$ cat config.mk
export PLATFORM = asap7
export DESIGN_NAME = tmr_mem_scrubber
export DESIGN_NICKNAME = d
export VERILOG_FILES = /design/src/rtl/tmr_scrub_pkg.sv /design/src/rtl/tmr_scrub_arb.sv /design/src/rtl/tmr_mem_scrubber.sv
export SDC_FILE = /design/constraint.sdc
export NUM_CORES = 1
export LEC_CHECK = 0
export BUFFER_PORTS_ARGS = -buffer_cell BUFx2_ASAP7_75t_R
export CAP_MARGIN = 20
export CORE_MARGIN = 2
export CORE_UTILIZATION = 45
export CORNER = TC
export CTS_BUF_LIST = BUFx8_ASAP7_75t_R
export CTS_CLUSTER_SIZE = 14
export DETAILED_ROUTE_END_ITERATION = 10
export GPL_ROUTABILITY_DRIVEN = 0
export PLACE_DENSITY_LB_ADDON = 0.15
export SETUP_SLACK_MARGIN = 20.0
export SYNTH_ARGS = -nofsm -noshare
export SYNTH_HDL_FRONTEND = slang
export SYNTH_HIERARCHICAL = 1
export SYNTH_MINIMUM_KEEP_SIZE = 0
export SYNTH_SLANG_ARGS = --single-unit
$ cat constraint.sdc
# times in ps, capacitances in fF
create_clock -name clk -period 390 [get_ports clk]
set_input_delay 78 -clock clk [delete_from_list [all_inputs] [get_ports clk]]
set_output_delay 78 -clock clk [all_outputs]
set_load 1 [all_outputs]
$ cat src/rtl/tmr_scrub_pkg.sv
// ---------------------------------------------------------------------------
// tmr_scrub_pkg : scrub FSM state encoding and saturating-counter widths
// Rev 1.0
// ---------------------------------------------------------------------------
`default_nettype none

package tmr_scrub_pkg;

  typedef enum logic [2:0] {
    S_IDLE = 3'd0,
    S_WAIT = 3'd1,
    S_RD   = 3'd2,
    S_RW   = 3'd3,
    S_WB   = 3'd4,
    S_VR   = 3'd5,
    S_VC   = 3'd6
  } scrub_state_e;

  localparam int PASS_CNT_W = 16;
  localparam int VERR_W     = 8;

endpackage

`default_nettype wire

$ cat src/rtl/tmr_scrub_arb.sv
// ---------------------------------------------------------------------------
// tmr_scrub_arb : host-priority mux of host/scrub requests onto the memory port
// Rev 1.0
// ---------------------------------------------------------------------------
`default_nettype none

module tmr_scrub_arb #(
  parameter int AW = 8,
  parameter int DW = 8
) (
  input  logic          clk,
  input  logic          rst,
  input  logic          host_we_i,
  input  logic          host_re_i,
  input  logic [AW-1:0] host_addr_i,
  input  logic [DW-1:0] host_wdata_i,
  input  logic          scrub_we_i,
  input  logic          scrub_re_i,
  input  logic [AW-1:0] scrub_addr_i,
  input  logic [DW-1:0] scrub_wdata_i,
  input  logic [DW-1:0] mem_rdata_i,
  output logic          host_req_o,
  output logic          mem_we_o,
  output logic          mem_re_o,
  output logic [AW-1:0] mem_addr_o,
  output logic [DW-1:0] mem_wdata_o,
  output logic          host_rvalid_o,
  output logic [DW-1:0] host_rdata_o
);

  logic host_rd;
  logic scrub_act;
  logic rvalid_q;

  assign host_rd   = host_re_i & ~host_we_i;
  assign scrub_act = ~host_req_o & (scrub_we_i | scrub_re_i);

  // Any host request owns the whole cycle; scrub only drives when the host is idle.
  assign host_req_o  = host_we_i | host_re_i;
  assign mem_we_o    = host_req_o ? host_we_i : scrub_we_i;
  assign mem_re_o    = host_req_o ? host_rd : scrub_re_i;
  assign mem_addr_o  = host_req_o ? host_addr_i : (scrub_act ? scrub_addr_i : '0);
  assign mem_wdata_o = host_we_i ? host_wdata_i :
                       ((scrub_act & scrub_we_i) ? scrub_wdata_i : '0);

  always_ff @(posedge clk or posedge rst) begin
    if (rst) rvalid_q <= 1'b0;
    else     rvalid_q <= host_rd;
  end

  assign host_rvalid_o = rvalid_q;
  assign host_rdata_o  = rvalid_q ? mem_rdata_i : '0;

endmodule

`default_nettype wire

$ cat src/rtl/tmr_mem_scrubber.sv
// ---------------------------------------------------------------------------
// tmr_mem_scrubber : host port + background read/write-back scrub of a TMR memory
// Optional verify-after-write step enabled by macro SCRUB_VERIFY_EN.  Rev 1.0
// ---------------------------------------------------------------------------
`default_nettype none

module tmr_mem_scrubber
  import tmr_scrub_pkg::*;
#(
  parameter int AW = 8,
  parameter int DW = 8,
  parameter int IW = 16
) (
  input  logic                  clk,
  input  logic                  rst,
  input  logic                  scrub_en_i,
  input  logic [IW-1:0]         interval_i,
  input  logic                  host_we_i,
  input  logic                  host_re_i,
  input  logic [AW-1:0]         host_addr_i,
  input  logic [DW-1:0]         host_wdata_i,
  output logic                  host_rvalid_o,
  output logic [DW-1:0]         host_rdata_o,
  output logic                  mem_we_o,
  output logic                  mem_re_o,
  output logic [AW-1:0]         mem_addr_o,
  output logic [DW-1:0]         mem_wdata_o,
  input  logic [DW-1:0]         mem_rdata_i,
  output logic                  scrub_busy_o,
  output logic                  pass_done_o,
  output logic [PASS_CNT_W-1:0] pass_count_o,
  output logic [VERR_W-1:0]     verify_err_o
);

  scrub_state_e          state_q, state_d;
  logic [AW-1:0]         ptr_q, ptr_d;
  logic [IW-1:0]         cnt_q, cnt_d;
  logic [DW-1:0]         hold_q, hold_d;
  logic                  cancel_q, cancel_d;
  logic                  pass_done_q, pass_done_d;
  logic [PASS_CNT_W-1:0] pass_cnt_q, pass_cnt_d;
  logic                  scrub_we, scrub_re, host_req, hit, advance;

  assign hit = host_we_i & (host_addr_i == ptr_q);

  tmr_scrub_arb #(.AW(AW), .DW(DW)) u_arb (
    .clk          (clk),
    .rst          (rst),
    .host_we_i    (host_we_i),
    .host_re_i    (host_re_i),
    .host_addr_i  (host_addr_i),
    .host_wdata_i (host_wdata_i),
    .scrub_we_i   (scrub_we),
    .scrub_re_i   (scrub_re),
    .scrub_addr_i (ptr_q),
    .scrub_wdata_i(hold_q),
    .mem_rdata_i  (mem_rdata_i),
    .host_req_o   (host_req),
    .mem_we_o     (mem_we_o),
    .mem_re_o     (mem_re_o),
    .mem_addr_o   (mem_addr_o),
    .mem_wdata_o  (mem_wdata_o),
    .host_rvalid_o(host_rvalid_o),
    .host_rdata_o (host_rdata_o)
  );

`ifdef SCRUB_VERIFY_EN
  logic [VERR_W-1:0] verr_q, verr_d;
  assign verify_err_o = verr_q;
`else
  assign verify_err_o = '0;
`endif

  always_comb begin
    state_d     = state_q;
    ptr_d       = ptr_q;
    cnt_d       = cnt_q;
    hold_d      = hold_q;
    cancel_d    = cancel_q;
    pass_done_d = 1'b0;
    pass_cnt_d  = pass_cnt_q;
    scrub_we    = 1'b0;
    scrub_re    = 1'b0;
    advance     = 1'b0;
`ifdef SCRUB_VERIFY_EN
    verr_d      = verr_q;
`endif
    case (state_q)
      S_IDLE: if (scrub_en_i) begin
        cnt_d   = interval_i;
        state_d = S_WAIT;
      end
      S_WAIT: begin
        if (!scrub_en_i) begin
          state_d = S_IDLE;
        end else if (cnt_q[IW-1:1] == '0) begin
          cnt_d   = '0;
          state_d = S_RD;
        end else begin
          cnt_d = cnt_q - IW'(1);
        end
      end
      S_RD: if (!host_req) begin
        scrub_re = 1'b1;
        cancel_d = 1'b0;
        state_d  = S_RW;
      end
      S_RW: begin
        hold_d  = mem_rdata_i;
        state_d = S_WB;
        if (hit) cancel_d = 1'b1;
      end
      // A host write to this address since the read makes hold_q stale: drop the write-back.
      S_WB: begin
        if (cancel_q || hit) begin
          advance = 1'b1;
        end else if (!host_req) begin
          scrub_we = 1'b1;
`ifdef SCRUB_VERIFY_EN
          state_d  = S_VR;
`else
          advance  = 1'b1;
`endif
        end
      end
`ifdef SCRUB_VERIFY_EN
      S_VR: if (!host_req) begin
        scrub_re = 1'b1;
        state_d  = S_VC;
      end
      S_VC: begin
        if (mem_rdata_i != hold_q && verr_q != '1) verr_d = verr_q + VERR_W'(1);
        advance = 1'b1;
      end
`endif
      default: state_d = S_IDLE;
    endcase

    if (advance) begin
      ptr_d    = ptr_q + AW'(1);
      cancel_d = 1'b0;
      if (ptr_q == '1) begin
        pass_done_d = 1'b1;
        if (pass_cnt_q != '1) pass_cnt_d = pass_cnt_q + PASS_CNT_W'(1);
      end
      if (!scrub_en_i) begin
        state_d = S_IDLE;
      end else if (interval_i == '0) begin
        state_d = S_RD;
      end else begin
        cnt_d   = interval_i;
        state_d = S_WAIT;
      end
    end
  end

  always_ff @(posedge clk or posedge rst) begin
    if (rst) begin
      state_q     <= S_IDLE;
      ptr_q       <= '0;
      cnt_q       <= '0;
      hold_q      <= '0;
      cancel_q    <= 1'b0;
      pass_done_q <= 1'b0;
      pass_cnt_q  <= '0;
    end else begin
      state_q     <= state_d;
      ptr_q       <= ptr_d;
      cnt_q       <= cnt_d;
      hold_q      <= hold_d;
      cancel_q    <= cancel_d;
      pass_done_q <= pass_done_d;
      pass_cnt_q  <= pass_cnt_d;
    end
  end

`ifdef SCRUB_VERIFY_EN
  always_ff @(posedge clk or posedge rst) begin
    if (rst) verr_q <= '0;
    else     verr_q <= verr_d;
  end
`endif

  assign scrub_busy_o = (state_q != S_IDLE) && (state_q != S_WAIT);
  assign pass_done_o  = pass_done_q;
  assign pass_count_o = pass_cnt_q;

endmodule

`default_nettype wire
**After elaboration in Yosys (flattened, before gate mapping)**

Index checks and enable logic that the tools add are counted.
Widths: inputs -> output; s select.

- Output and inout port bits: 53
- Register bits: 54
- Input bits: 45
- Word-level logic and storage cells: 76

- Mux-type cells: 34
- Bitwise operators: 8
- Reduce and logical (&&, ||, !) cells: 10
- Eq/ne operators: 13
- Add/subtract/negate cells: 3

Operator list:

| kind | count |
|---|---|
| $mux 16 | 6 |
| $mux 8 | 5 |
| $pmux 16 s2 | 1 |
| $add 16x1->16 const B | 1 |
| $logic_not 16->1 | 1 |
| $ne 16x16->1 const B | 1 |
| $sub 16x1->16 const B | 1 |
| $logic_not 15->1 | 1 |
| $mux 3 | 5 |
| $pmux 3 s5 | 1 |
| $mux 1 | 13 |
| $ne 3x3->1 const B | 3 |
| $add 8x1->8 const B | 1 |
| $eq 8x8->1 | 1 |
| $eq 8x8->1 const B | 1 |
| $eq 3x2->1 const B | 2 |
| $reduce_and 3->1 | 2 |
| $reduce_bool 3->1 | 2 |
| $and 1x1->1 | 4 |
| $mux 2 | 2 |
| $ne 4x4->1 const B | 1 |
| $reduce_and 4->1 | 1 |
| $eq 3x1->1 const B | 1 |
| $eq 3x3->1 const B | 1 |
| other kinds (8) | 10 |

**Logic depth before layout (Yosys ltp)**

Gate-level depths: netlist (run 1).

- Word-level depth: 10
- Mapped depth: 10
- Gate-level depth less buffers: 7

**By module**

Netlist (run 1), hierarchy kept.

By module, submodules not included:

| module | area each (um^2) | instances | cells an instance | seq. area each (um^2) |
|---|---|---|---|---|
| tmr_mem_scrubber | 48.158 | 1 | 348 | 20.091 |
| tmr_scrub_arb | 5.249 | 1 | 48 | 0.379 |

**Worst setup path after synthesis (run 1)**

Ideal clock, no wire load.

- Path kind: reg-to-output
- Start: reg ptr_q[5]
- End: out mem_addr_o[0]
- Stages on the path, launching flop included: 10
- Data arrival time: 299.1 ps
- Slack: 12.9 ps
- Data required time: 312.0 ps
- Buffers on the path: 2
- Path through: DFFASRHQNx1 > XNOR2x1 > OR4x1 > NOR3x1 > OR4x1 > INVx1 > BUFx3 > OA211x2 > BUFx6f > AO22x2

- Cells in the longest elaborated chain, start to end: 9

Ends and longest elaborated chain:

| element | RTL line | source |
|---|---|---|
| from (decl) | tmr_mem_scrubber.sv:36 | `logic [AW-1:0] ptr_q, ptr_d;` |
| from (signal assigned) | tmr_mem_scrubber.sv:168 | `ptr_q <= ptr_d;` |
| $eq 8x8->1 | tmr_mem_scrubber.sv:44 | `assign hit = host_we_i & (host_addr_i == ptr_q);` |
| $and 1x1->1 | tmr_mem_scrubber.sv:44 |  |
| $logic_or 1x1->1 | tmr_mem_scrubber.sv:115 | `if (cancel_q \|\| hit) begin` |
| $mux 1 | tmr_mem_scrubber.sv:115 |  |
| $mux 1 | tmr_mem_scrubber.sv:88 | `case (state_q)` |
| named net scrub_we | tmr_mem_scrubber.sv:42 | `logic scrub_we, scrub_re, host_req, hit, advance;` |
| $or 1x1->1 | tmr_scrub_arb.sv:36 | `assign scrub_act = ~host_req_o & (scrub_we_i \| scrub_re_i);` |
| $and 1x1->1 | tmr_scrub_arb.sv:36 |  |
| $mux 8 (2 in a row) | tmr_scrub_arb.sv:42 | `assign mem_addr_o = host_req_o ? host_addr_i : (scrub_act ? scrub_addr_i : '0);` |
| to (decl) | tmr_mem_scrubber.sv:26 | `output logic [AW-1:0] mem_addr_o,` |

The timed path passes the listed nets, and every way through them passes these cells.

**Worst setup path after layout (run 1)**

- Start: reg ptr_q[4]
- End: out mem_addr_o[7]

The elaborated chain is that of the path after synthesis.

==> results of run 1 <==
-- what timing repair did --
item,CTS,global route
setup buffers,3,1
endpoints found under the setup margin,17,17
hold endpoints to repair,0,0
hold buffers,0,0
gates resized for setup,17,0
gates cloned,0,0
pin swaps,17,7
-- power by group --
group          leakage (nW)  internal (mW)  switching [mW]
Sequential             9.63          0.213          0.0489
Clock                  1.30         0.0453          0.0514
Combinational          39.4          0.173           0.163
-- area by class of cell --
type | instances | area [sq um]
Tap cell | 78 | 2.274
Multi-Input combinational cell | 253 | 27.82
Fill cell | 669 | 48.32
Clock inverter | 2 | 0.1166
Timing Repair Buffer | 108 | 8.456
Inverter | 60 | 2.683
Clock buffer | 5 | 0.8748
Tie cell | 62 | 2.712
Sequential cell | 54 | 20.47
-- per-layer routing --
metal	routed length, um	vias up	global-route usage [%]
M3	619	250	13.23
M2	438	2253	13.67
M5	78	0	2.767
M6	0	0	0
M7	0	-	0
M4	103	76	2.584
M1	-	1603	-
-- cell families (layout without fill, tap and decap cells) --
group                  count (synthesis)  count (layout)  synth area share [%]
buffers and inverters                 86             175                 9.337
other                                  3              62                0.2457
XOR/XNOR                              25              25                 7.753
AND/OR/NAND/NOR                      134             134                 24.16
AO/OA/AOI/OAI                         94              94                 20.17
flip-flops                            54              54                 38.33
-- per-stage QoR --
step	cell area, sq um	hold slack [ps]	TNS (ps)	util, %
after floorplan	55.99	57.08	0	-
after global placement	63.82	59.52	0	56.12
after detailed placement	63.82	62.43	0	56.12
after CTS	65.32	24.89	-335.7	57.44
after global routing	65.41	24.21	-492.8	57.51
final	65.41	26.08	-339.6	57.51
-- worst paths after layout --
path	from	to	slack, ps	cells after the start
max	ptr_q[4]$_DFFE_PP0P_	mem_addr_o[7]	-23	8
min	rst	u_arb/host_rvalid_o$_DFF_PP0_	26	2
max reg2reg	ptr_q[4]$_DFFE_PP0P_	cnt_q[15]$_DFF_PP0_	46	9
min reg2reg	pass_count_o[15]$_DFFE_PP0P_	pass_count_o[15]$_DFFE_PP0P_	61	1
max in group asynchronous	rst	cnt_q[0]$_DFF_PP0_	264	2
min in group clk	interval_i[14]	cnt_q[14]$_DFF_PP0_	47	2
-- worst max-delay path: stages, from the launching register on --
cell and delay [ps]:
DFFASRHQNx1 69, XNOR2x1 27, OR4x1 45, NOR3x1 19, OR4x1 19, INVx1 12
OA211x2 44, AO22x2 33, BUFx3 18
-- sequential cells by signal, indices dropped and copies added (netlist names) --
| name | cells |
|---|---|
| cnt_q | 16 |
| pass_count_o | 16 |
| hold_q | 8 |
| ptr_q | 8 |
| state_q | 3 |
| cancel_q | 1 |
| pass_done_o | 1 |
| u_arb/host_rvalid_o | 1 |
-- cell usage after synthesis --
cell type    instances  area (sq um)
OR4x1               20         2.041
AO21x2               1        0.1021
BUFx6f               5        0.7290
AO32x1               9         1.050
AOI21x1              1        0.1166
TIEHIx1              2       0.08748
OR3x1               18         1.575
AND4x2               8        0.9331
OA21x2              15         1.531
OR3x2                1        0.1021
INVx4                1       0.08748
INVx1               59         2.581
XNOR2x1              9         1.575
BUFx2               17         1.239
AO22x1               3        0.3937
DFFASRHQNx1         54         20.47
NOR2x1               8        0.6998
AO21x1              27         2.362
AO22x2              17         2.479
AND3x1              15         1.312
TIELOx1              1       0.04374
OA211x2              2        0.2333
OAI21x1             11         1.283
OR2x2               11        0.9623
AND2x2              18         1.575
AOI211x1             2        0.3499
AOI22x1              1        0.1458
NAND2x1             11        0.9623
NOR3x1               2        0.3208
AND2x4               1        0.1458
OR2x4                1        0.1166
BUFx3                4        0.3499
XNOR2x2             16         2.566
AO221x1              3        0.4374
OR5x1                5        0.5832
AND4x1              12         1.225
OAI22x1              2        0.2916
OR4x2                1        0.1166
AND5x1               2        0.2333
==> flow_summary_export.csv, run 1 <==
group,metric,value,unit
setup_path,crit_fanout,8,
setup_path,cp-start-kind,"register",
timing,finalMaxSlewViolations,0,
cells_and_area,final_common_cell,"BUFx2",
floorplan,num_rows,39,
outcome,failed_checks,"negative setup slack",
setup_path,crit_type,"reg -> out",
timing,final-hold-violation-count,0,
power,finalPower,694.4,uW
cells_and_area,syn2layout_area_growth,22.47,%
power,power_density,10620,nW/um^2
flow_run,maxCapViolCount,0,
cells_and_area,final_nets,589,
cells_and_area,antenna_cells,0,
setup_path,cp-end-kind,"output port",
placed_design,detailed_place_hpwl,976.8,um
timing,setup_viol,16,
floorplan,die_w,14.89,um
grt,grt_pass1_wl,1961,um
cells_and_area,final_cell_mix,"BUFx2 (72), INVx1 (58), DFFASRHQNx1 (54), TIEHIx1 (54), BUFx3 (35)",
cells_and_area,drive_above_1_share,38.42,%
clock_tree,h-tree-depth,2,
clock_tree,numCtsBuffers,5,
power,p_leak,50.38,nW
placed_design,dp_slack,2.745,ps
synthesis,yosys.cell_types.count,39,
synthesis,synthesis.area,53.41,sq um
synthesis,ys_seq_elements,54,
synthesis,avgSynthCellArea,0.1349,sq um
synthesis,netlist_instances,396,
floorplan,io_pins,98,
route,drt_wl_total,1239,um
clock_tree,cts_tree,"built",
floorplan,core,113.7,sq um
setup_path,cp.required,312,ps
timing,achievable-frequency,2.419,GHz
grt,grt.total_usage,6.600,%
clock_tree,cts.clk_slew.worst_paths,19,ps
route,dr.pass1.iters,2,
floorplan,start_util,46.96,%
route,viasPerCell,6.723,
power,peakVddDrop,5000,uV
clock_tree,cts_buffer_depth,2,
min_path,min_path_type,"in -> async",
timing,period_share,106.0,%
synthesis,ys_seq_area_share,38.33,%
placed_design,portBuffers,89,
synthesis,synth_warnings,33,
timing,fin_crit,413.4,ps
placed_design,dpl.cell_count,611,
timing,layout_setup_ws,-23.44,ps
route,wl_per_cell,1.992,um
floorplan,dieArea,221.8,sq um
grt,grt-ovfl-total,0,
route,drtIter0Drc,91,
setup_path,worstPathArrival,335,ps
route,antenna_left,0,
timing,timing.slew.headroom,27.44,%
outcome,status,"complete, but fails checks",
clock_tree,ctsRootBufferMaster,"BUFx8",
timing,worst_pin_slew,232.2,ps
grt,grt_pass1_vias,3856,
timing,finClkSkew,4.124,ps
route,vias,4182,
route,drcViolationCount,0,
cells_and_area,stdcell_count,622,
clock_tree,cts.sinks,54,
timing,rsz0062_at_grt,"yes",
grt,grt_max_degree,54,
floorplan,die_h,14.89,um
clock_tree,clock_latency,51,ps
Power figures use the tool's default switching activity.
==> run 2, diff against run 1 <==
- ABC_AREA: unset -> 0
- SETUP_SLACK_MARGIN: 20.0 -> unset
==> flow_summary_export.csv, run 2 (synthesis results as in run 1) <==
group,metric,value,unit
outcome,status,"complete, but fails checks",
outcome,failed_checks,"negative setup slack",
floorplan,io_pins,98,
route,drtIter0Drc,123,
placed_design,portBuffers,89,
timing,finClkSkew,3.702,ps
clock_tree,clock_latency,51,ps
timing,period_share,106.5,%
grt,grt_pass1_wl,1945,um
setup_path,crit_type,"reg -> out",
cells_and_area,final_common_cell,"BUFx2",
route,drt_wl_total,1242,um
cells_and_area,syn2layout_area_growth,22.96,%
placed_design,dpl.cell_count,614,
floorplan,die_h,14.89,um
timing,finalMaxSlewViolations,0,
clock_tree,cts_tree,"built",
clock_tree,ctsHoldBuffers,0,
clock_tree,ctsRootBufferMaster,"BUFx8",
route,dr.pass1.iters,4,
route,viasPerCell,6.821,
cells_and_area,final_cell_mix,"BUFx2 (76), INVx1 (57), DFFASRHQNx1 (54), TIEHIx1 (54), BUFx3 (33)",
timing,fin_crit,415.4,ps
timing,worst_pin_slew,235.9,ps
grt,grt_max_degree,54,
timing,achievable-frequency,2.407,GHz
timing,final-hold-violation-count,0,
floorplan,dieArea,221.8,sq um
cells_and_area,utilization,57.74,%
cells_and_area,antenna_cells,0,
cells_and_area,final_area,65.67,sq um
setup_path,cp.required,312,ps
grt,grt_pass1_vias,3953,
flow_run,maxCapViolCount,0,
floorplan,start_util,46.96,%
floorplan,num_rows,39,
clock_tree,cts.clk_slew.worst_paths,20,ps
grt,grt.total_usage,6.572,%
route,vias,4263,
setup_path,cp-end-kind,"output port",
timing,timing.slew.headroom,26.27,%
cells_and_area,final_nets,591,
power,p_leak,50.78,nW
floorplan,die_w,14.89,um
setup_path,worstPathArrival,337,ps
min_path,min_path_type,"in -> async",
timing,layout_setup_ws,-25.40,ps
setup_path,cp-start-kind,"register",
timing,rsz0062_at_grt,"yes",
clock_tree,cts_buffer_depth,2,
clock_tree,cts.sinks,54,
cells_and_area,stdcell_count,625,
power,finalPower,702.9,uW
route,drcViolationCount,0,
placed_design,detailed_place_hpwl,980.5,um
placed_design,dpl_cell_area,64.08,sq um
cells_and_area,drive_above_1_share,38.94,%
placed_design,dp_slack,0.2381,ps
route,antenna_left,0,
power,power_density,10700,nW/um^2
clock_tree,numCtsBuffers,5,
clock_tree,h-tree-depth,2,
setup_path,crit_fanout,8,
power,peakVddDrop,4467,uV
floorplan,core,113.7,sq um
route,wl_per_cell,1.987,um
timing,setup_viol,16,
grt,grt-ovfl-total,0,
-- run 2: cell types whose count changed in the layout (fill, tap and decap cells not counted), sizes merged --
cell | before | now
BUF | 113 | 115
INV | 62 | 63
-- run 2: timing repair --
item / CTS / global route
setup endpoints to repair: 17 / 17
resized for setup: 15 / 0
setup buffers: 1 / 1
pin swaps: 15 / 1
cloned: 1 / 0
-- run 2: routing by layer --
metal / global-route usage [%] / vias to the layer above / routed length (um)
M1: - / 1605 / -
M2: 13.09 / 2330 / 415
M3: 13.24 / 252 / 616
M4: 2.811 / 76 / 127
M5: 3.017 / 0 / 82
M6: 0 / 0 / 0
M7: 0 / - / 0
-- run 2: area by class of cell --
cell class | instances | area (sq um)
multi-input cells | 253 | 27.82
well taps | 78 | 2.274
fillers | 687 | 48.06
clock inverters | 3 | 0.2479
repair buffers | 110 | 8.573
inverters | 60 | 2.697
clock buffers | 5 | 0.8748
flip-flops and latches | 54 | 20.47
tie cells | 62 | 2.712
-- run 2: power breakdown --
group	switching, mW	total (mW)	internal (mW)
logic	0.163	0.336	0.173
clock network	0.0578	0.105	0.0476
registers	0.0492	0.262	0.212
total	0.270	0.703	0.433
-- run 2: final timing paths --
kind	start	endpoint	slack (ps)	cells past startpoint
min in group clk	interval_i[14]	cnt_q[14]$_DFF_PP0_	45	2
worst min-delay path	rst	u_arb/host_rvalid_o$_DFF_PP0_	25	2
worst max register to register	ptr_q[5]$_DFFE_PP0P_	pass_count_o[9]$_DFFE_PP0P_	49	6
worst min register to register	pass_count_o[15]$_DFFE_PP0P_	pass_count_o[15]$_DFFE_PP0P_	60	1
max in group asynchronous	rst	pass_count_o[14]$_DFFE_PP0P_	259	2
worst max-delay path	ptr_q[5]$_DFFE_PP0P_	mem_addr_o[0]	-25	8
-- run 2: stage by stage --
stage / hold slack [ps] / TNS (ps)
after floorplan: 57.08 / 0
after global placement: 59.22 / 0
after CTS: 23.44 / -418.6
after global routing: 22.88 / -567.2
final: 25.05 / -372.7
after detailed placement: 59.96 / 0
-- run 2: critical path, cell delays in order (launching register included) --
cell and delay [ps]:
DFFASRHQNx1 69, XNOR2x1 27, OR4x1 45, NOR3x1 17
OR4x1 21, INVx2 11, OA211x2 44, AO22x2 32
BUFx3 18
==> run 3, diff against run 2 <==
- CORE_MARGIN: 2 -> unset
==> flow_summary_export.csv, run 3 (synthesis results as in run 1) <==
group,metric,value,unit
floorplan,core,117.2,sq um
floorplan,die_h,12.89,um
power,intPower,433.9,uW
timing,finalMaxSlewViolations,0,
setup_path,reg2reg_from,"ptr_q[5]$_DFFE_PP0P_",
timing,period_share,105.2,%
route,drt-m2-wl,391,um
cells_and_area,syn2layout_area_growth,22.77,%
timing,final-hold-violation-count,0,
power,p_leak,50.41,nW
grt,grt_pass1_wl,1816,um
timing,fin_crit,410.3,ps
cells_and_area,final_common_cell,"BUFx2",
timing,timing.slew.headroom,27.48,%
power,power_frac_seq,37.1,%
timing,achievable-frequency,2.437,GHz
setup_path,crit_type,"reg -> out",
flow_run,maxCapViolCount,0,
timing,layout_setup_ws,-20.31,ps
setup_path,cp-start-kind,"register",
floorplan,die_w,12.89,um
setup_path,crit_path_start,"ptr_q[6]$_DFFE_PP0P_",
cells_and_area,antenna_cells,0,
placed_design,portBuffers,89,
setup_path,cp_slowest_cell,"DFFASRHQNx1",
grt,grt_max_degree,54,
grt,grt-ovfl-total,0,
cells_and_area,final_area,65.57,sq um
clock_tree,ctsRootBufferMaster,"BUFx8",
route,drt_wl_total,1121,um
power,p_comb_share,47.6,%
clock_tree,h-tree-depth,2,
grt,grt_pass1_vias,4152,
power,peakVddDrop,4709,uV
route,antenna_left,0,
placed_design,dpl_cell_area,63.88,sq um
placed_design,detailed_place_hpwl,863,um
setup_path,worstPathArrival,332,ps
route,drtIter0Drc,55,
power,swShare,38.50,%
clock_tree,ctsHoldBuffers,0,
setup_path,rrSetupSlack,48,ps
floorplan,start_util,45.56,%
clock_tree,numCtsBuffers,5,
clock_tree,cts.clk_slew.worst_paths,21,ps
floorplan,io_pins,98,
power,power_density,10760,nW/um^2
timing,rsz0062_at_grt,"yes",
timing,setup_viol,16,
setup_path,cpPeakStageDelay,66,ps
grt,grt.total_usage,8.300,%
setup_path,r2r-end,"pass_count_o[3]$_DFFE_PP0P_",
timing,finClkSkew,3.807,ps
floorplan,num_rows,40,
cells_and_area,final_cell_mix,"BUFx2 (73), INVx1 (57), DFFASRHQNx1 (54), TIEHIx1 (54), BUFx3 (33)",
cells_and_area,drive_above_1_share,38.60,%
cells_and_area,final_nets,588,
power,finalPower,705.5,uW
outcome,status,"complete, but fails checks",
clock_tree,cts_tree,"built",
cells_and_area,multiInputGateArea,27.82,sq um
min_path,min_path_type,"in -> async",
route,viasPerCell,6.728,
cells_and_area,final-seq-area,20.47,sq um
power,p_switching,271.6,uW
route,vias,4198,
route,drcViolationCount,0,
timing,worst_pin_slew,232.1,ps
route,wl_m4,95,um
setup_path,cp-end-kind,"output port",
route,dr.pass1.iters,4,
cells_and_area,fillers,654,
setup_path,cp.required,312,ps
setup_path,reg2reg_depth,6,
clock_tree,cts.sinks,54,
power,pwr-share-clk,15.4,%
outcome,failed_checks,"negative setup slack",
clock_tree,clock_latency,51,ps
route,wl_per_cell,1.796,um
floorplan,dieArea,166.3,sq um
setup_path,crit_chain,"XNOR2x2, OR3x1, NOR3x1, OR4x1, INVx2, BUFx6f, AND4x2, AO21x1, BUFx3",
setup_path,worstSetupEndpoint,"mem_wdata_o[7]",
clock_tree,cts_buffer_depth,2,
route,dr_wl_m3,575,um
setup_path,crit_fanout,9,
## run 3: cell types whose count changed in the layout (fill, tap and decap cells not counted), sizes merged
cell and change:
BUF -3
## run 3: worst min-delay path by stage
stage | depth (start not counted) | start | to
after floorplan | 1 | pass_count_o[15]$_DFFE_PP0P_ | pass_count_o[15]$_DFFE_PP0P_
after global placement | 1 | pass_count_o[15]$_DFFE_PP0P_ | pass_count_o[15]$_DFFE_PP0P_
after detailed placement | 1 | pass_count_o[15]$_DFFE_PP0P_ | pass_count_o[15]$_DFFE_PP0P_
after CTS | 2 | rst | u_arb/host_rvalid_o$_DFF_PP0_
after global routing | 2 | rst | u_arb/host_rvalid_o$_DFF_PP0_
final | 2 | rst | u_arb/host_rvalid_o$_DFF_PP0_
## run 3: cell type report
type	count	area share [%]
Inverter	60	4.114
Multi-Input combinational cell	253	42.43
Clock inverter	3	0.4670
Sequential cell	54	31.22
Timing Repair Buffer	107	12.74
Tap cell	80	3.558
Clock buffer	5	1.334
Tie cell	62	4.136
## run 3: through the flow
stage	std cells	hold WS (ps)	setup WS [ps]	util [%]	TNS (ps)
6_report	624	24.05	-20.31	55.93	-311.4
5_1_grt	624	22.80	-33.50	55.93	-517.8
4_1_cts	624	23.51	-23.54	55.92	-354.1
3_5_place_dp	613	60.89	2.070	54.49	0
3_3_place_gp	613	59.93	4.559	54.49	0
2_1_floorplan	455	57.08	12.94	-	0
## run 3: worst max-delay path, delay by kind of cell, from the launching register on
family | cells | cell delay, ps
AOI/OAI and AO/OA | 1 | 17
xor gates and xnor gates | 1 | 33
buffers and inverters | 3 | 48
DFF | 1 | 66
and+or+nand+nor | 4 | 114
## run 3: what timing repair did
| action | 4_1_cts | 5_1_grt |
|---|---|---|
| endpoints found under the setup margin | 17 | 17 |
| pin swaps | 16 | 4 |
| resized for setup | 16 | 1 |
| setup buffers | 3 | 0 |
## run 3: power by group through the flow
stage | clock, mW | sequential [mW] | combinational [mW]
after floorplan | 0 | 0.257 | 0.291
after global placement | 0 | 0.266 | 0.328
after detailed placement | 0 | 0.266 | 0.330
after CTS | 0.111 | 0.262 | 0.335
after global routing | 0.115 | 0.266 | 0.352
final | 0.108 | 0.262 | 0.336
## run 3: layer usage
layer	track usage (%)	share of wire (%)	vias up
M6	0	0	0
M1	-	-	1600
M3	18.02	51	228
M2	16.96	35	2292
M5	2.733	5.3	0
M4	2.694	8.5	78
M7	0	0	-
